===== src/rtl/mem_access_unit_pkg.sv =====
// Shared types and constants for the vector ASIP memory stage.
// Holds the FSM state encoding, lane geometry and the default RAM address width.
// Imported by the interface, the lane buffer and the top level.
package mem_access_pkg;

    localparam int LANES      = 4;
    localparam int WORD_W     = 32;
    localparam int VEC_W      = 128;
    localparam int ADDR_W_DEF = 16;

    typedef enum logic [1:0] {
        IDLE  = 2'd0,
        LOAD  = 2'd1,
        STORE = 2'd2
    } mau_state_t;

endpackage


===== src/rtl/mem_access_unit_if.sv =====
// Bundle between the EX/MEM register, the data RAM, the MEM/WB register and the memory stage.
// slave = memory stage view, master = surrounding pipeline/RAM view.
// stall_cnt exists only when MEM_STALL_CNT_EN is defined.
interface mem_access_unit_if
    import mem_access_pkg::*;
#(
    parameter int ADDR_W = ADDR_W_DEF
);

    logic              rmem;
    logic              wmem;
    logic              wreg;
    logic [VEC_W-1:0]  alu_res;
    logic [VEC_W-1:0]  st_data;
    logic [3:0]        dest;
    logic              vf;
    logic [ADDR_W-1:0] mem_addr;
    logic              mem_re;
    logic              mem_we;
    logic [WORD_W-1:0] mem_wdata;
    logic [WORD_W-1:0] mem_rdata;
    logic              stall;
    logic              wb_wreg;
    logic [VEC_W-1:0]  wb_data;
    logic [3:0]        wb_dest;
    logic              wb_vf;
`ifdef MEM_STALL_CNT_EN
    logic [31:0]       stall_cnt;
`endif

    modport slave (
        input  rmem, wmem, wreg, alu_res, st_data, dest, vf, mem_rdata,
`ifdef MEM_STALL_CNT_EN
        output stall_cnt,
`endif
        output mem_addr, mem_re, mem_we, mem_wdata, stall,
        output wb_wreg, wb_data, wb_dest, wb_vf
    );

    modport master (
        output rmem, wmem, wreg, alu_res, st_data, dest, vf, mem_rdata,
`ifdef MEM_STALL_CNT_EN
        input  stall_cnt,
`endif
        input  mem_addr, mem_re, mem_we, mem_wdata, stall,
        input  wb_wreg, wb_data, wb_dest, wb_vf
    );

endinterface


===== src/rtl/mem_access_unit_vec_lane_buffer.sv =====
// 128-bit load assembly register, written one 32-bit lane at a time.
// Latency: a lane write is visible on buf_o the cycle after the strobe.
// No backpressure; clr_i has priority over wr_i.
module vec_lane_buffer
    import mem_access_pkg::*;
(
    input  logic              clk,
    input  logic              rst,
    input  logic              clr_i,
    input  logic              wr_i,
    input  logic [1:0]        sel_i,
    input  logic [WORD_W-1:0] wdat_i,
    output logic [VEC_W-1:0]  buf_o
);

    logic [VEC_W-1:0] buf_q;
    logic [VEC_W-1:0] buf_d;

    // Clear for a new load, otherwise drop the incoming word into its lane
    always_comb begin
        buf_d = buf_q;
        if (clr_i) begin
            buf_d = '0;
        end else if (wr_i) begin
            buf_d[WORD_W*sel_i +: WORD_W] = wdat_i;
        end
    end

    // Assembly register
    always_ff @(posedge clk or posedge rst) begin
        if (rst) begin
            buf_q <= '0;
        end else begin
            buf_q <= buf_d;
        end
    end

    assign buf_o = buf_q;

endmodule


===== src/rtl/mem_access_unit.sv =====
// Memory stage: scalar 1-beat / vector 4-beat loads and stores on a 32-bit synchronous RAM.
// Latency: ALU and scalar store 1 cycle, vector store 4, load N+1 to wb_*; stall held while beats remain.
// Optional MEM_STALL_CNT_EN adds a saturating count of stalled cycles on stall_cnt.
module mem_access_unit
    import mem_access_pkg::*;
#(
    parameter int ADDR_W = ADDR_W_DEF
) (
    input  logic             clk,
    input  logic             rst,
    mem_access_unit_if.slave bus
);

    mau_state_t        state_q, state_d;
    logic [2:0]        beat_q, beat_d;
    logic [ADDR_W-1:0] base_q, base_d;
    logic [3:0]        dest_q, dest_d;
    logic              wreg_q, wreg_d;
    logic              vf_q, vf_d;
    logic [VEC_W-1:0]  st_data_q, st_data_d;

    logic              wb_wreg_q, wb_wreg_d;
    logic [VEC_W-1:0]  wb_data_q, wb_data_d;
    logic [3:0]        wb_dest_q, wb_dest_d;
    logic              wb_vf_q, wb_vf_d;

    logic [ADDR_W-1:0] mem_addr;
    logic              mem_re;
    logic              mem_we;
    logic [WORD_W-1:0] mem_wdata;
    logic              stall;

    logic              lb_clr;
    logic              lb_wr;
    logic [1:0]        lb_sel;
    logic [VEC_W-1:0]  lb_buf;
    logic [VEC_W-1:0]  load_vec;

    logic [ADDR_W-1:0] in_base;
    logic [2:0]        n_beats;

    assign in_base = bus.alu_res[ADDR_W-1:0];
    assign n_beats = vf_q ? 3'(LANES) : 3'd1;

    vec_lane_buffer u_lane_buf (
        .clk    (clk),
        .rst    (rst),
        .clr_i  (lb_clr),
        .wr_i   (lb_wr),
        .sel_i  (lb_sel),
        .wdat_i (bus.mem_rdata),
        .buf_o  (lb_buf)
    );

    // Final load beat: the last word is still on mem_rdata, so merge it in front of the buffer
    always_comb begin
        load_vec = lb_buf;
        load_vec[WORD_W*lb_sel +: WORD_W] = bus.mem_rdata;
    end

    // Next state, beat sequencing and memory-port muxing
    always_comb begin
        state_d   = state_q;
        beat_d    = beat_q;
        base_d    = base_q;
        dest_d    = dest_q;
        wreg_d    = wreg_q;
        vf_d      = vf_q;
        st_data_d = st_data_q;
        wb_wreg_d = wb_wreg_q;
        wb_data_d = wb_data_q;
        wb_dest_d = wb_dest_q;
        wb_vf_d   = wb_vf_q;
        mem_addr  = '0;
        mem_re    = 1'b0;
        mem_we    = 1'b0;
        mem_wdata = '0;
        stall     = 1'b0;
        lb_clr    = 1'b0;
        lb_wr     = 1'b0;
        lb_sel    = beat_q[1:0] - 2'd1;

        unique case (state_q)
            IDLE: begin
                if (bus.rmem) begin
                    // Load wins over a simultaneous store request
                    mem_re    = 1'b1;
                    mem_addr  = in_base;
                    stall     = 1'b1;
                    base_d    = in_base;
                    dest_d    = bus.dest;
                    wreg_d    = bus.wreg;
                    vf_d      = bus.vf;
                    beat_d    = 3'd1;
                    wb_wreg_d = 1'b0;
                    lb_clr    = 1'b1;
                    state_d   = LOAD;
                end else if (bus.wmem) begin
                    mem_we    = 1'b1;
                    mem_addr  = in_base;
                    mem_wdata = bus.st_data[WORD_W-1:0];
                    wb_wreg_d = 1'b0;
                    if (bus.vf) begin
                        stall     = 1'b1;
                        base_d    = in_base;
                        st_data_d = bus.st_data;
                        beat_d    = 3'd1;
                        state_d   = STORE;
                    end
                end else begin
                    wb_wreg_d = bus.wreg;
                    wb_data_d = bus.alu_res;
                    wb_dest_d = bus.dest;
                    wb_vf_d   = bus.vf;
                end
            end
            LOAD: begin
                lb_wr = 1'b1;
                if (beat_q < n_beats) begin
                    mem_re   = 1'b1;
                    mem_addr = base_q + ADDR_W'(beat_q);
                    stall    = 1'b1;
                    beat_d   = beat_q + 3'd1;
                end else begin
                    wb_wreg_d = wreg_q;
                    wb_data_d = load_vec;
                    wb_dest_d = dest_q;
                    wb_vf_d   = vf_q;
                    beat_d    = 3'd0;
                    state_d   = IDLE;
                end
            end
            STORE: begin
                mem_we    = 1'b1;
                mem_addr  = base_q + ADDR_W'(beat_q);
                mem_wdata = st_data_q[WORD_W*beat_q[1:0] +: WORD_W];
                stall     = (beat_q < 3'(LANES - 1));
                if (beat_q == 3'(LANES - 1)) begin
                    beat_d  = 3'd0;
                    state_d = IDLE;
                end else begin
                    beat_d = beat_q + 3'd1;
                end
            end
            default: begin
                state_d = IDLE;
                beat_d  = 3'd0;
            end
        endcase

        // Reset silences the RAM port and stall immediately, not just at the next edge
        if (rst) begin
            mem_addr  = '0;
            mem_re    = 1'b0;
            mem_we    = 1'b0;
            mem_wdata = '0;
            stall     = 1'b0;
        end
    end

    // State, latched operands and write-back registers
    always_ff @(posedge clk or posedge rst) begin
        if (rst) begin
            state_q   <= IDLE;
            beat_q    <= '0;
            base_q    <= '0;
            dest_q    <= '0;
            wreg_q    <= 1'b0;
            vf_q      <= 1'b0;
            st_data_q <= '0;
            wb_wreg_q <= 1'b0;
            wb_data_q <= '0;
            wb_dest_q <= '0;
            wb_vf_q   <= 1'b0;
        end else begin
            state_q   <= state_d;
            beat_q    <= beat_d;
            base_q    <= base_d;
            dest_q    <= dest_d;
            wreg_q    <= wreg_d;
            vf_q      <= vf_d;
            st_data_q <= st_data_d;
            wb_wreg_q <= wb_wreg_d;
            wb_data_q <= wb_data_d;
            wb_dest_q <= wb_dest_d;
            wb_vf_q   <= wb_vf_d;
        end
    end

`ifdef MEM_STALL_CNT_EN
    logic [31:0] stall_cnt_q, stall_cnt_d;

    // Saturating stall-cycle count
    always_comb begin
        stall_cnt_d = stall_cnt_q;
        if (stall && (stall_cnt_q != 32'hFFFF_FFFF)) begin
            stall_cnt_d = stall_cnt_q + 32'd1;
        end
    end

    // Stall counter register
    always_ff @(posedge clk or posedge rst) begin
        if (rst) begin
            stall_cnt_q <= '0;
        end else begin
            stall_cnt_q <= stall_cnt_d;
        end
    end

    assign bus.stall_cnt = stall_cnt_q;
`endif

    assign bus.mem_addr  = mem_addr;
    assign bus.mem_re    = mem_re;
    assign bus.mem_we    = mem_we;
    assign bus.mem_wdata = mem_wdata;
    assign bus.stall     = stall;
    assign bus.wb_wreg   = wb_wreg_q;
    assign bus.wb_data   = wb_data_q;
    assign bus.wb_dest   = wb_dest_q;
    assign bus.wb_vf     = wb_vf_q;

endmodule


===== src/flat_wrapper.sv =====
// flat-port wrapper written by rule: the top's interface ports become plain ports
module mem_access_unit_flat import mem_access_pkg::*;
#(
    parameter int ADDR_W = ADDR_W_DEF
)
  (clk, rst, bus_rmem, bus_wmem, bus_wreg, bus_alu_res, bus_st_data, bus_dest, bus_vf, bus_mem_rdata, bus_mem_addr, bus_mem_re, bus_mem_we, bus_mem_wdata, bus_stall, bus_wb_wreg, bus_wb_data, bus_wb_dest, bus_wb_vf);
  mem_access_unit_if #(.ADDR_W(ADDR_W)) bus_i ();
  input  logic clk;
  input  logic rst;
  input wire logic [$bits(bus_i.rmem)-1:0] bus_rmem;
  input wire logic [$bits(bus_i.wmem)-1:0] bus_wmem;
  input wire logic [$bits(bus_i.wreg)-1:0] bus_wreg;
  input wire logic [$bits(bus_i.alu_res)-1:0] bus_alu_res;
  input wire logic [$bits(bus_i.st_data)-1:0] bus_st_data;
  input wire logic [$bits(bus_i.dest)-1:0] bus_dest;
  input wire logic [$bits(bus_i.vf)-1:0] bus_vf;
  input wire logic [$bits(bus_i.mem_rdata)-1:0] bus_mem_rdata;
  output wire logic [$bits(bus_i.mem_addr)-1:0] bus_mem_addr;
  output wire logic [$bits(bus_i.mem_re)-1:0] bus_mem_re;
  output wire logic [$bits(bus_i.mem_we)-1:0] bus_mem_we;
  output wire logic [$bits(bus_i.mem_wdata)-1:0] bus_mem_wdata;
  output wire logic [$bits(bus_i.stall)-1:0] bus_stall;
  output wire logic [$bits(bus_i.wb_wreg)-1:0] bus_wb_wreg;
  output wire logic [$bits(bus_i.wb_data)-1:0] bus_wb_data;
  output wire logic [$bits(bus_i.wb_dest)-1:0] bus_wb_dest;
  output wire logic [$bits(bus_i.wb_vf)-1:0] bus_wb_vf;
  assign bus_i.rmem = bus_rmem;
  assign bus_i.wmem = bus_wmem;
  assign bus_i.wreg = bus_wreg;
  assign bus_i.alu_res = bus_alu_res;
  assign bus_i.st_data = bus_st_data;
  assign bus_i.dest = bus_dest;
  assign bus_i.vf = bus_vf;
  assign bus_i.mem_rdata = bus_mem_rdata;
  assign bus_mem_addr = bus_i.mem_addr;
  assign bus_mem_re = bus_i.mem_re;
  assign bus_mem_we = bus_i.mem_we;
  assign bus_mem_wdata = bus_i.mem_wdata;
  assign bus_stall = bus_i.stall;
  assign bus_wb_wreg = bus_i.wb_wreg;
  assign bus_wb_data = bus_i.wb_data;
  assign bus_wb_dest = bus_i.wb_dest;
  assign bus_wb_vf = bus_i.wb_vf;
  mem_access_unit #(.ADDR_W(ADDR_W)) u_core (.clk(clk), .rst(rst), .bus(bus_i));
endmodule

===== config.mk =====
export PLATFORM = asap7
export DESIGN_NAME = mem_access_unit_flat
export DESIGN_NICKNAME = d
export VERILOG_FILES = /design/src/rtl/mem_access_unit_pkg.sv /design/src/rtl/mem_access_unit_if.sv /design/src/rtl/mem_access_unit_vec_lane_buffer.sv /design/src/rtl/mem_access_unit.sv /design/src/flat_wrapper.sv
export SDC_FILE = /design/constraint.sdc
export NUM_CORES = 1
export LEC_CHECK = 0
export BUFFER_PORTS_ARGS = -buffer_cell BUFx2_ASAP7_75t_R
export CAP_MARGIN = 25
export CORE_AREA = 1 1 24.1 30.1
export CORNER = BC
export CTS_BUF_LIST = BUFx8_ASAP7_75t_R BUFx16f_ASAP7_75t_R
export CTS_CLUSTER_DIAMETER = 10
export DETAILED_ROUTE_END_ITERATION = 6
export DIE_AREA = 0 0 25.1 31.1
export PLACE_DENSITY = 0.74
export SETUP_SLACK_MARGIN = 30.0
export SLEW_MARGIN = 10
export SYNTH_ARGS = -nofsm -noshare
export SYNTH_HDL_FRONTEND = slang
export SYNTH_SLANG_ARGS = --single-unit
export TNS_END_PERCENT = 5

===== constraint.sdc =====
# times in ps, capacitances in fF
create_clock -name clk -period 2910 [get_ports clk]
set_input_delay 727.5 -clock clk [delete_from_list [all_inputs] [get_ports clk]]
set_output_delay 727.5 -clock clk [all_outputs]
set_load 10 [all_outputs]

; After elaboration in Yosys (flattened, before gate mapping)
; Index checks and enable logic that the tools add are counted.
[totals]
regBits = 417
out_inout_bits = 185
in_bits = 298
elab_cells = 102
[classes]
addsub = 4
n_reduce_logical = 12
n_mux = 59
n_lt_le_gt_ge = 2
bitwise = 1
eq_ne = 9
shifts = 3
[op_table]
columns = cell, count
row1 = two-way mux 128 bit, 5
row2 = case mux 128 bit (2 select lines), 1
row3 = bitwise mux 128 bit, 1
row4 = "variable shift 32 x 34 -> 128 bit, first input constant", 1
row5 = variable part select 128 x 8 -> 32 bit, 1
row6 = variable part select 32 x 34 -> 128 bit, 1
row7 = two-way mux 16 bit, 7
row8 = two-way mux 32 bit, 3
row9 = case mux 32 bit (2 select lines), 1
row10 = case mux 16 bit (3 select lines), 1
row11 = negator 7 -> 34 bit, 1
row12 = two-way mux 1 bit, 18
row13 = two-way mux 3 bit, 6
row14 = adder 16 x 3 -> 16 bit, 1
row15 = two-way mux 4 bit, 3
row16 = AND reduction 4 bit, 3
row17 = two-way mux 2 bit, 5
row18 = case mux 3 bit (3 select lines), 1
row19 = case mux 1 bit (2 select lines), 4
row20 = case mux 4 bit (2 select lines), 1
row21 = nonzero test 2 bit, 4
row22 = "inequality test 2 bit, second input constant", 3
row23 = "inequality test 3 bit, second input constant", 2
row24 = case mux 2 bit (3 select lines), 1
row25 = 13 further kinds, 15

; Depth between registers and ports, before layout
; Gate-level depths: netlist of run 1.
[depth]
depth_word = 6
depth_mapped = 11
mapped_depth_nobuf = 7

; Hierarchy
; From an unflattened synthesis of run 1, not the netlist that was laid out.
[hier_totals]
hier_cells = 2700
area_unflattened_um2 = 356.627
[modules_own_cells]
columns = mod, area_per_inst_um2, cells_per_inst, n_inst, seq_area_each_um2
row1 = mem_access_unit, 256.112, 1945, 1, 109.554
row2 = vec_lane_buffer, 100.515, 755, 1, 48.522

; Worst setup path before layout of run 1
; Ideal clock, no wire load.
[synth_path]
kind = in2out
from = input rst
to = output bus_mem_we
path_buffers = 2
slack_ps = 880.7
path_stages = 4
arrival_ps = 1301.8
t_required_ps = 2182.5
path_cell_list = INVx1 > BUFx2 > BUFx2 > OA21x2
[synth_via]
elab_chain_len = 1
[synth_rtl]
columns = item, line
row1 = from (decl), flat_wrapper.sv:9  ; input logic rst;
row2 = two-way mux 1 bit, mem_access_unit.sv:152  ; if (rst) begin
row3 = to (decl), flat_wrapper.sv:20  ; output wire logic [$bits(bus_i.mem_we)-1:0] bus_mem_we;
; Every way passes these cells.

; Final worst setup path of run 1
[layout_path]
from = input bus_rmem
to = output bus_mem_wdata[3]
[layout_via]
elab_chain_len = 3
[layout_rtl]
columns = item, line
row1 = from (decl), flat_wrapper.sv:10  ; input wire logic [$bits(bus_i.rmem)-1:0] bus_rmem;
row2 = two-way mux 32 bit, mem_access_unit.sv:85  ; if (bus.rmem) begin
row3 = case mux 32 bit (2 select lines), mem_access_unit.sv:83  ; unique case (state_q)
row4 = two-way mux 32 bit, mem_access_unit.sv:152
row5 = to (decl), flat_wrapper.sv:21  ; output wire logic [$bits(bus_i.mem_wdata)-1:0] bus_mem_wdata;
; Every way passes these cells.

==> qor.txt, run 1 <==
SYNTH
--------------------------------------------------------------------------------
Number of register bits inferred by synthesis                                417
Top cell type's share of synthesized area                                  47.9%
Top cells by area, synth                                            DFFASRHQNx1 48%, AO21x1 9.2%, NAND2x1 8.7%
Cell area after technology mapping                                       330 um2
Synthesized area per cell                                              0.139 um2
Predominant post-synthesis flop cell                                 DFFASRHQNx1
Number of unique standard cell types used by synthesis                        38
Leading post-synthesis cells by instance count                      417 x DFFASRHQNx1, 346 x AO21x1, 329 x NAND2x1, 301 x INVx1, 230 x OA211x2
Warnings, synthesis                                                            1
Share of synthesized area occupied by flip-flops and latches               47.9%
Cell accounting for the most synthesized area                        DFFASRHQNx1
Post-synth ARST share                                                       100%
Cell with the most instances after synthesis                         DFFASRHQNx1
Post-Synthesis Cells                                                        2381

CRITICAL PATH
--------------------------------------------------------------------------------
WP data arrival                                                           929 ps
Number of cell instances on the worst register-to-register path                8
Maximum fanout along the worst path                                           33
Class of the most critical setup path                               primary input to output pin
Crit start category                                                 primary input
Worst Setup End Kind                                                  output pin
Capture point of the worst reg-to-reg path                          u_core.bus.wb_data[107]
Launch instance of the worst register-to-register path              u_core.beat_q[0]
Worst setup slack for register-to-register paths                         2405 ps
Required time worst endpoint                                             2183 ps

ROUTE
--------------------------------------------------------------------------------
Length of the first detailed-routing pass in iterations                        4
Number of antenna-violating nets in the routed design                          0
Detailed-route via count                                                   25761
Detailed-route DRC error count                                                 0
Via count normalized by instance count                                      7.69
Total Routed Length                                                      8810 um
Initial DRC count                                                            806
Post-DR wirelength/cell                                                  2.63 um

FINAL LAYOUT
--------------------------------------------------------------------------------
Area growth syn-to-layout                                                  16.8%
Antenna cell count                                                             0
Number of fill cells                                                        3475
Net count, final                                                            3419
Fraction of final layout cells with drive strength greater than 1          36.1%
Post-route standard cell area excluding fillers                          386 um2
End-of-flow core utilization                                               57.9%

GLOBAL ROUTE
--------------------------------------------------------------------------------
Aggregate global routing overflow                                              0
Global routing usage summed across all routing layers                      13.2%
Via count of the first global-routing pass                                 22676
Maximum number of pins on one net before global-route repair                 135
Global-route wire length before repair                                  13200 um

HOLD PATH
--------------------------------------------------------------------------------
Hold Path Stages                                                               2
Worst Hold End                                                      u_core.u_lane_buf.buf_o[26]
Tightest Hold Check Type                                            flip-flop to flip-flop
Startpoint of the tightest hold check path                          u_core.u_lane_buf.buf_o[26]

CLOCK TREE
--------------------------------------------------------------------------------
Clock tree from TritonCTS                                                   done
Clock sinks                                                                  417
Maximum root-to-sink buffer count                                              3
Cell at the root of the clock tree                                         BUFx8
H-tree level count                                                             1
TritonCTS Buffers                                                             23
Worst-Skew Late Latency                                                    74 ps
Hold-fix buffers at CTS                                                        0
Clock transition at the registers of the reported paths                    15 ps
Number of setup buffers added after CTS                                        0
Post_cts resized                                                               0

PLACEMENT
--------------------------------------------------------------------------------
Setup WS pre-CTS                                                         1253 ps
Routability cong.                                                          0.610
HPWL Detailed                                                            6080 um
PortBufs                                                                     482
Cell Area, Placed                                                        376 um2

TIMING
--------------------------------------------------------------------------------
Peak Freq                                                              0.604 GHz
Final total negative setup slack                                            0 ps
Time the worst path needs with I/O delays and setup                      1657 ps
Total setup violations reported at the end of the flow                         0
Worst hold-check slack                                                   46.8 ps
Slew margin rel.                                                          -36.5%
Final Hold Fails                                                               0
Final critical-path share of the clock period                              56.9%
Max-slew violation count                                                      77
Tightest Pin Transition                                                   437 ps
Setup slack of the critical path after layout                            1253 ps
Unrepaired setup endpoints after global routing                               no
Worst Clk Skew                                                           7.39 ps

RUN STATUS
--------------------------------------------------------------------------------
Result of the run                                                   finished, violations left
Failing checks                                                        slew limit

FLOORPLAN
--------------------------------------------------------------------------------
Area inside the core boundary                                            666 um2
Effective utilization at floorplan                                         49.5%
Number of rows in the core area                                              107
Top-Level Pins                                                               483
Die H                                                                    31.1 um
Die Area                                                                 781 um2
Width of the die                                                         25.1 um

POWER
--------------------------------------------------------------------------------
PD cells                                                             3600 nW/um2
Leakage dissipation                                                       187 nW
VDD IR-drop max                                                          1710 uV

FLOW RUN
--------------------------------------------------------------------------------
Max cap viols                                                                  0

[worst max-delay path: stages]
cell	delay (ps)
BUFx2	19
INVx1	14
AND3x1	83
AO21x1	28
AND2x2	15
BUFx2	26
[placed cells by master (no fill, tap or decap), types with 20 or more instances in the layout]
| cell type | count |
|---|---|
| AO32x1 | 113 |
| NAND2x1 | 327 |
| OA21x2 | 188 |
| OAI21x1 | 20 |
| INVx1 | 304 |
| OR3x1 | 40 |
| AND2x2 | 143 |
| BUFx2 | 482 |
| OA211x2 | 230 |
| BUFx16f | 23 |
| AO21x1 | 346 |
| TIEHIx1 | 417 |
| DFFASRHQNx1 | 417 |
[per-layer routing]
metal	up-vias	wire (um)	GRT usage, %
M1	9140	-	-
M4	300	1300	4.51
M2	14151	2900	30.5
M3	2166	4260	26.4
M7	-	0	0
M6	0	1	0
M5	4	352	3.18
[flip-flops by register name, summed over array words and instances (netlist names)]
name / count
u_core.base_q: 16
u_core.beat_q: 3
u_core.bus.wb_data: 128
u_core.bus.wb_dest: 4
u_core.bus.wb_vf: 1
u_core.bus.wb_wreg: 1
u_core.dest_q: 4
u_core.st_data_q: 128
u_core.state_q: 2
u_core.u_lane_buf.buf_o: 128
u_core.vf_q: 1
u_core.wreg_q: 1
[power by group]
part / leakage [nW] / internal (mW) / total, mW / switching (mW)
Clock: 7.87 / 0.0709 / 0.150 / 0.0790
Combinational: 131 / 0.361 / 0.821 / 0.459
Sequential: 47.9 / 0.353 / 0.416 / 0.0628
[metrics by stage]
stage | std cells | power, mW
3_5_place_dp | 3307 | 1.23
6_report | 3350 | 1.39
3_3_place_gp | 3305 | 1.22
5_1_grt | 3350 | 1.42
2_1_floorplan | 2797 | 1.13
4_1_cts | 3348 | 1.38
[cells by family (layout without fill, tap and decap cells)]
logic type | count (synthesis) | count (layout) | share of synthesized area, %
AOI/OAI and AO/OA | 905 | 905 | 28.2
and+or+nand+nor | 538 | 538 | 14.4
buffers and inverters | 508 | 847 | 8.91
DFF | 417 | 417 | 47.9
xor gates and xnor gates | 10 | 10 | 0.486
adders and majority gates | 2 | 2 | 0.102
other | 1 | 417 | 0.0133
[worst max-delay path by stage]
stage,endpoint,slack [ps],cells after the start,from
global placement,bus_mem_wdata[4],1242,5,rst
finish,bus_mem_wdata[3],1253,6,bus_rmem
CTS,bus_mem_wdata[3],1254,6,bus_rmem
floorplan,bus_mem_we,881,4,rst
detailed placement,bus_mem_wdata[25],1253,6,bus_rmem
global route,bus_mem_wdata[2],1244,6,bus_rmem
[cell type report]
| type | instances | area, um2 | share of cell area [%] |
|---|---|---|---|
| Tie cell | 417 | 18.2 | 4.73 |
| Timing Repair Buffer | 503 | 38.2 | 9.91 |
| Multi-Input combinational cell | 1455 | 143 | 37.0 |
| Inverter | 303 | 13.3 | 3.46 |
| Sequential cell | 417 | 158 | 41.0 |
| Clock inverter | 18 | 1.91 | 0.495 |
| Clock buffer | 23 | 6.94 | 1.80 |
| Tap cell | 214 | 6.24 | 1.62 |
Note: power is estimated with default switching activity, not from simulation.
==> inputs of run 2 (changes only) <==
--- a/config.mk
+++ b/config.mk
@@ -5,6 +5,7 @@
 export SDC_FILE = /design/constraint.sdc
 export NUM_CORES = 1
 export LEC_CHECK = 0
+export ABC_AREA = 1
 export BUFFER_PORTS_ARGS = -buffer_cell BUFx2_ASAP7_75t_R
 export CAP_MARGIN = 25
 export CORE_AREA = 1 1 24.1 30.1
@@ -13,7 +14,7 @@
 export CTS_CLUSTER_DIAMETER = 10
 export DETAILED_ROUTE_END_ITERATION = 6
 export DIE_AREA = 0 0 25.1 31.1
-export PLACE_DENSITY = 0.74
+export PLACE_DENSITY = 0.76
 export SETUP_SLACK_MARGIN = 30.0
 export SLEW_MARGIN = 10
 export SYNTH_ARGS = -nofsm -noshare
==> constraint.sdc (replaced) <==
# times in ps, capacitances in fF
create_clock -name clk -period 1420 [get_ports clk]
set_input_delay 355 -clock clk [delete_from_list [all_inputs] [get_ports clk]]
set_output_delay 355 -clock clk [all_outputs]
set_load 10 [all_outputs]
==> run 2 against run 1 <==
- the flow still finishes with violations (slew limit)
- critical path depth is the same
- combinational power rose by 110%
- synthesized cell count rose by 3.7%
- flip-flop and latch count unchanged
- area after synthesis is essentially flat
- sequential power is 120% higher
- setup slack worse by 810 ps
- clock power up 120%
- wire length fell by 2.5%
- count of clock-buffer cells in the layout rose by 6
==> qor.txt, run 2 <==
PLACEMENT
--------------------------------------------------------------------------------
HPWL Detailed                                                            6300 um   +3.7%
Routability cong.                                                          0.605   -0.80%
PortBufs                                                                     482   unchanged
Setup WS pre-CTS                                                          477 ps   -776 ps
Instance count after placement with tap cells included                      3437   +3.9%

FLOORPLAN
--------------------------------------------------------------------------------
Top-Level Pins                                                               483   unchanged
Number of rows in the core area                                              107   unchanged
Area inside the core boundary                                            666 um2   unchanged
Die H                                                                    31.1 um   unchanged
Width of the die                                                         25.1 um   unchanged
Effective utilization at floorplan                                         49.5%   about the same
Die Area                                                                 781 um2   unchanged

CRITICAL PATH
--------------------------------------------------------------------------------
Worst Setup End Kind                                                  output pin
Maximum fanout along the worst path                                           72   +120%
Slowest stage cell on the critical path                                    BUFx3
Required time worst endpoint                                             1065 ps   -1118 ps
Class of the most critical setup path                               primary input to output pin
Most Frequent Cell on Critical Path                                        BUFx2
Worst-path cell chain                                               BUFx2, INVx6, BUFx16f, BUFx3, AND2x2, BUFx2
Buffers & Inverters on Critical Path                                           5   +2
WP data arrival                                                           624 ps   -306 ps
Stage delay of the slowest cell on the critical path                       66 ps   -17 ps
Cell family with the largest share of critical-path delay           buffers and inverters
Crit start category                                                 primary input

CLOCK TREE
--------------------------------------------------------------------------------
Worst-Skew Late Latency                                                    73 ps   about the same
TritonCTS Buffers                                                             22   -4.3%
Maximum root-to-sink buffer count                                              3   unchanged
Cell at the root of the clock tree                                         BUFx8
Clock sinks                                                                  417   unchanged
H-tree level count                                                             1   unchanged
Clock transition at the registers of the reported paths                    14 ps   about the same
Number of setup buffers added after CTS                                        0   unchanged
Hold-fix buffers at CTS                                                        0   unchanged
Clock tree from TritonCTS                                                   done
Post_cts resized                                                               0   unchanged

FINAL LAYOUT
--------------------------------------------------------------------------------
Fraction of final layout cells with drive strength greater than 1          23.7%   -12 points
Filler-free cell count of the finished design                               3481   +3.9%
Leading cell type in the layout, fill and taps excluded                   AO21x1
Most used cells in the layout excluding fill and tap cells          486 x AO21x1, 482 x BUFx2, 454 x INVx1
Net count, final                                                            3550   +3.8%
Area growth syn-to-layout                                                  18.3%
Antenna cell count                                                             0   unchanged

HOLD PATH
--------------------------------------------------------------------------------
Tightest Hold Check Type                                            flip-flop to flip-flop

TIMING
--------------------------------------------------------------------------------
Tightest Pin Transition                                                   363 ps   -74.2 ps
Peak Freq                                                               1.02 GHz
Worst Clk Skew                                                           7.86 ps   +0.471 ps
Max-slew violation count                                                      82   +6.5%
Time the worst path needs with I/O delays and setup                       979 ps
Total setup violations reported at the end of the flow                         0   unchanged
Final total negative setup slack                                            0 ps   unchanged
Final critical-path share of the clock period                              68.9%
Worst hold-check slack                                                   47.7 ps   +0.914 ps
Final Hold Fails                                                               0   unchanged
Unrepaired setup endpoints after global routing                               no
Slew margin rel.                                                          -13.3%   +23 points
Setup slack of the critical path after layout                             441 ps   -812 ps

SYNTH
--------------------------------------------------------------------------------
Top cell type's share of synthesized area                                  47.9%   about the same
Synthesized area per cell                                              0.134 um2   -3.6%
Post-synthesis compound-gate area fraction                                 29.1%   +0.90 points
Share of synthesized area occupied by flip-flops and latches               47.9%   about the same
Number of unique standard cell types used by synthesis                        27   -29%
Warnings, synthesis                                                            1   unchanged
Post-synth ARST share                                                       100%   unchanged
Leading post-synthesis cells by instance count                      487 x AO21x1, 456 x INVx1, 417 x DFFASRHQNx1, 269 x NAND2x1, 248 x AOI21x1
Main combinational cell family by area after synthesis              compound AO/OA/AOI/OAI gates
Area share of and/or/nand/nor cells after synthesis                        13.0%   -1.4 points
Post-Synthesis Cells                                                        2468   +3.7%
Cell with the most instances after synthesis                              AO21x1
Cell area after technology mapping                                       330 um2   about the same
Cell accounting for the most synthesized area                        DFFASRHQNx1
Xor and xnor fraction of the mapped netlist area                         0.0486%   -0.44 points
Top cells by area, synth                                            DFFASRHQNx1 48%, AO21x1 13%, AOI21x1 8.8%
Number of register bits inferred by synthesis                                417   unchanged
Adder-cell area share of the yosys netlist                                0.102%   about the same
Predominant post-synthesis flop cell                                 DFFASRHQNx1

GLOBAL ROUTE
--------------------------------------------------------------------------------
Global routing usage summed across all routing layers                      12.9%   -0.28 points
Global-route wire length before repair                                  12900 um   -2.3%
Aggregate global routing overflow                                              0   unchanged
Maximum number of pins on one net before global-route repair                 136   +0.74%
Via count of the first global-routing pass                                 22641   -0.15%

POWER
--------------------------------------------------------------------------------
PD cells                                                             7650 nW/um2   +110%
Leakage dissipation                                                       179 nW   -4.5%
Total Power                                                              2.99 mW   +120%
VDD IR-drop max                                                          2750 uV   +61%

ROUTE
--------------------------------------------------------------------------------
Via count normalized by instance count                                      7.14   -7.2%
Initial DRC count                                                            645   -20%
Total Routed Length                                                      8590 um   -2.5%
Post-DR wirelength/cell                                                  2.47 um   -6.2%
Length of the first detailed-routing pass in iterations                        4   unchanged
Detailed-route via count                                                   24846   -3.6%
Detailed-route DRC error count                                                 0   unchanged
Number of antenna-violating nets in the routed design                          0   unchanged

RUN STATUS
--------------------------------------------------------------------------------
Result of the run                                                   finished, violations left
Failing checks                                                        slew limit

FLOW RUN
--------------------------------------------------------------------------------
Max cap viols                                                                  0   unchanged

[run 2: through the flow]
step,area [um2],util [%]
2_1_floorplan,348,-
3_3_place_gp,379,56.9
3_5_place_dp,380,57.0
4_1_cts,389,58.4
5_1_grt,390,58.6
6_report,390,58.6
[run 2: path summary, 6_finish.rpt]
check | startpoint | endpoint | slack, ps | cells past startpoint
worst max-delay path | rst | bus_mem_re | 441 | 6
worst min-delay path | u_core.bus.wb_data[20] | u_core.bus.wb_data[20] | 48 | 3
worst max register to register | u_core.state_q[1] | u_core.bus.wb_data[39] | 852 | 11
worst min register to register | u_core.bus.wb_data[20] | u_core.bus.wb_data[20] | 48 | 3
max in group asynchronous | rst | u_core.bus.wb_data[70] | 851 | 6
min in group asynchronous | rst | u_core.st_data_q[0] | 289 | 2
[run 2: final cells by class]
cell class	instances	area (um2)
multi-input combinational	1430	140
clock buffer	29	7.99
sequential	417	158
fill	3435	276
clock inverter	11	1.44
tap	214	6.24
inverter	458	20.2
tie	417	18.2
timing repair buffer	505	38.5
[run 2: layer usage]
layer,wire (um),GRT usage [%],vias up
M2,2870,29.5,13561
M7,0,0,-
M3,4080,25.6,2012
M6,1,0,0
M1,-,-,8987
M4,1270,4.85,282
M5,373,3.40,4
[run 2: worst register-to-register path, stage by stage, from the launching register on]
cell and delay [ps]:
DFFASRHQNx1 59, INVx2 20, NOR2x2 55, NAND2x1 30
AOI21x1 22, INVx2 14, NAND2x2 10, NOR2x2 50
BUFx6f 53, BUFx6f 117, NOR2x1 105, AOI21x1 15
[run 2: logic make-up (layout without fill, tap and decap cells)]
logic type               count (synthesis)  count (layout)
other                                    1             417
buffers and inverters                  620            1003
AO/OA/AOI/OAI                          945             945
XOR/XNOR                                 1               1
flip-flops                             417             417
adder cells (fa/ha/maj)                  2               2
AND/OR/NAND/NOR                        482             482
[run 2: report_power, final]
part	switching [mW]	internal [mW]
sequential	0.141	0.775
combinational	1.07	0.672
clock	0.163	0.163
==> inputs of run 3 (changes only) <==
==> constraint.sdc (replaced) <==
# times in ps, capacitances in fF
create_clock -name clk -period 790 [get_ports clk]
set_input_delay 197.5 -clock clk [delete_from_list [all_inputs] [get_ports clk]]
set_output_delay 197.5 -clock clk [all_outputs]
set_load 10 [all_outputs]
==> run 3 against run 2 <==
- the run now ends clean
- utilization is 0.17 points lower
- sequential power grew 81%
- worst hold slack gained 0.21 ps
- final cell count is the same
- wire length increased by 1.7%
- non-clock buffer count increased by 1
- critical path type is now flip-flop to output pin
==> qor.txt, run 3 (same netlist as run 2, synthesis figures left out) <==
RUN STATUS
--------------------------------------------------------------------------------
Result of the run                                                   finished, final reports clean

CLOCK TREE
--------------------------------------------------------------------------------
Number of setup buffers added after CTS                                        0   unchanged
Clock sinks                                                                  417   unchanged
Hold-fix buffers at CTS                                                        0   unchanged
Maximum root-to-sink buffer count                                              3   unchanged
Cell at the root of the clock tree                                         BUFx8
Clock tree from TritonCTS                                                   done
Post_cts resized                                                               0   unchanged
H-tree level count                                                             1   unchanged
TritonCTS Buffers                                                             23   +4.5%
Clock transition at the registers of the reported paths                    14 ps   about the same
Worst-Skew Late Latency                                                    76 ps   +3 ps

ROUTE
--------------------------------------------------------------------------------
Length of the first detailed-routing pass in iterations                        4   unchanged
Detailed-route via count                                                   25038   +0.77%
Post-DR wirelength/cell                                                  2.51 um   +1.7%
Initial DRC count                                                            648   +0.47%
Detailed-route DRC error count                                                 0   unchanged
Total Routed Length                                                      8740 um   +1.7%
Number of antenna-violating nets in the routed design                          0   unchanged
Via count normalized by instance count                                      7.19   +0.77%

TIMING
--------------------------------------------------------------------------------
Worst Clk Skew                                                           8.83 ps   +0.975 ps
Final critical-path share of the clock period                              88.4%
Final total negative setup slack                                            0 ps   unchanged
Peak Freq                                                               1.43 GHz
Total setup violations reported at the end of the flow                         0   unchanged
Max-slew violation count                                                       0   -100%
Time the worst path needs with I/O delays and setup                       699 ps
Slew margin rel.                                                           5.04%   +18 points
Unrepaired setup endpoints after global routing                               no
Final Hold Fails                                                               0   unchanged
Tightest Pin Transition                                                   304 ps   -58.8 ps

POWER
--------------------------------------------------------------------------------
Reg power frac                                                             31.0%   +0.3 points
Switching portion of total power                                           46.4%   +0.32 points
Leakage dissipation                                                       177 nW   -0.74%
Total Power                                                              5.35 mW   +79%
VDD IR-drop max                                                          4490 uV   +63%
Power dissipated by switching net loads                                  2.48 mW   +80%
Clk network pwr share                                                      10.6%   -0.3 points
Internal                                                                 2.87 mW   +78%
PD cells                                                            13700 nW/um2   +80%
Power share of the combinational group                                     58.4%   about the same

PLACEMENT
--------------------------------------------------------------------------------
Cell Area, Placed                                                        380 um2   +0.17%
Instance count after placement with tap cells included                      3442   +0.15%
HPWL Detailed                                                            6470 um   +2.6%
PortBufs                                                                     482   unchanged
Routability cong.                                                          0.589   -2.6%

FINAL LAYOUT
--------------------------------------------------------------------------------
Post-route standard cell area excluding fillers                          389 um2   -0.30%
Filler-free cell count of the finished design                               3481   unchanged
Net count, final                                                            3552   +0.056%
Number of fill cells                                                        3437   +0.058%
End-of-flow core utilization                                               58.4%   -0.17 points
Area growth syn-to-layout                                                  18.0%
Leading cell type in the layout, fill and taps excluded                   AO21x1
Most used cells in the layout excluding fill and tap cells          486 x AO21x1, 482 x BUFx2, 457 x INVx1
Fraction of final layout cells with drive strength greater than 1          23.6%   -0.092 points
Antenna cell count                                                             0   unchanged

CRITICAL PATH
--------------------------------------------------------------------------------
Class of the most critical setup path                               flip-flop to output pin
WP data arrival                                                           501 ps   -123 ps
Crit start category                                                    flip-flop
Worst Setup End Kind                                                  output pin
Maximum fanout along the worst path                                           65   -9.7%
Required time worst endpoint                                              593 ps   -472 ps
Number of cell instances on the worst register-to-register path                8   -3

FLOORPLAN
--------------------------------------------------------------------------------
Die H                                                                    31.1 um   unchanged
Die Area                                                                 781 um2   unchanged
Number of rows in the core area                                              107   unchanged
Width of the die                                                         25.1 um   unchanged
Effective utilization at floorplan                                         49.5%   unchanged
Top-Level Pins                                                               483   unchanged
Area inside the core boundary                                            666 um2   unchanged

FLOW RUN
--------------------------------------------------------------------------------
Max cap viols                                                                  0   unchanged

HOLD PATH
--------------------------------------------------------------------------------
Hold Path Stages                                                               3   unchanged
Tightest Hold Check Type                                            flip-flop to flip-flop

GLOBAL ROUTE
--------------------------------------------------------------------------------
Global-route wire length before repair                                  13000 um   +1.3%
Aggregate global routing overflow                                              0   unchanged
Global routing usage summed across all routing layers                      13.1%   +0.25 points
Via count of the first global-routing pass                                 22761   +0.53%
Maximum number of pins on one net before global-route repair                 129   -5.1%

-- run 3: cell types whose count changed in the layout (fill, tap and decap cells not counted), moves of 2 or more --
cell / previous run / this run
BUFx16f: 25 / 21
BUFx3: 14 / 17
BUFx6f: 4 / 6
BUFx8: 9 / 6
INVx1: 454 / 457
INVx11: 0 / 2
INVx3: 0 / 4
INVx4: 4 / 0
INVx5: 2 / 0
-- run 3: power by group through the flow --
stage                     clock network, mW  registers (mW)  logic [mW]
after detailed placement                  0            1.67        3.09
after global placement                    0            1.67        3.05
after CTS                             0.572            1.66        3.09
after global routing                  0.593            1.68        3.23
final                                 0.569            1.66        3.12
after floorplan                           0            1.64        2.68
-- run 3: metrics by stage --
stage               worst slack, ps  hold WS (ps)
finish                         91.5          47.9
global route                   77.2          48.9
CTS                             112          48.1
detailed placement              173          47.6
global placement                174          47.4
floorplan                       107          46.5
-- run 3: cell type report --
cell class	instances	area [um2]	share of cell area [%]
flip-flops and latches	417	158	40.6
repair buffers	506	37.8	9.72
inverters	458	20.2	5.20
clock buffers	26	7.46	1.92
tie cells	417	18.2	4.69
well taps	214	6.24	1.60
clock inverters	13	1.47	0.378
multi-input cells	1430	140	35.9
-- run 3: per-layer routing --
layer  up-vias  track usage, %  wire length [um]
M3        2028            26.0              4140
M2       13721            30.1              2940
M1        8989               -                 -
M5           6            3.66               382
M4         292            4.76              1250
M7           -           0.179                14
M6           2          0.0158                 2
-- run 3: worst max-delay path, cell delays in order (launching register included) --
cell	delay [ps]
DFFASRHQNx1	67
INVx1	30
NOR2x1	82
INVx2	97
OA22x2	46
AO21x1	17
AOI21x1	10
BUFx2	31
-- run 3: final timing paths --
kind	slack, ps	start	endpoint
max in group asynchronous	389	rst	u_core.bus.wb_data[68]
worst min register to register	48	u_core.bus.wb_data[95]	u_core.bus.wb_data[95]
min in group asynchronous	202	rst	u_core.st_data_q[0]
worst max register to register	375	u_core.state_q[0]	u_core.bus.wb_data[48]
worst max-delay path	91	u_core.beat_q[1]	bus_mem_wdata[0]
worst min-delay path	48	u_core.bus.wb_data[95]	u_core.bus.wb_data[95]
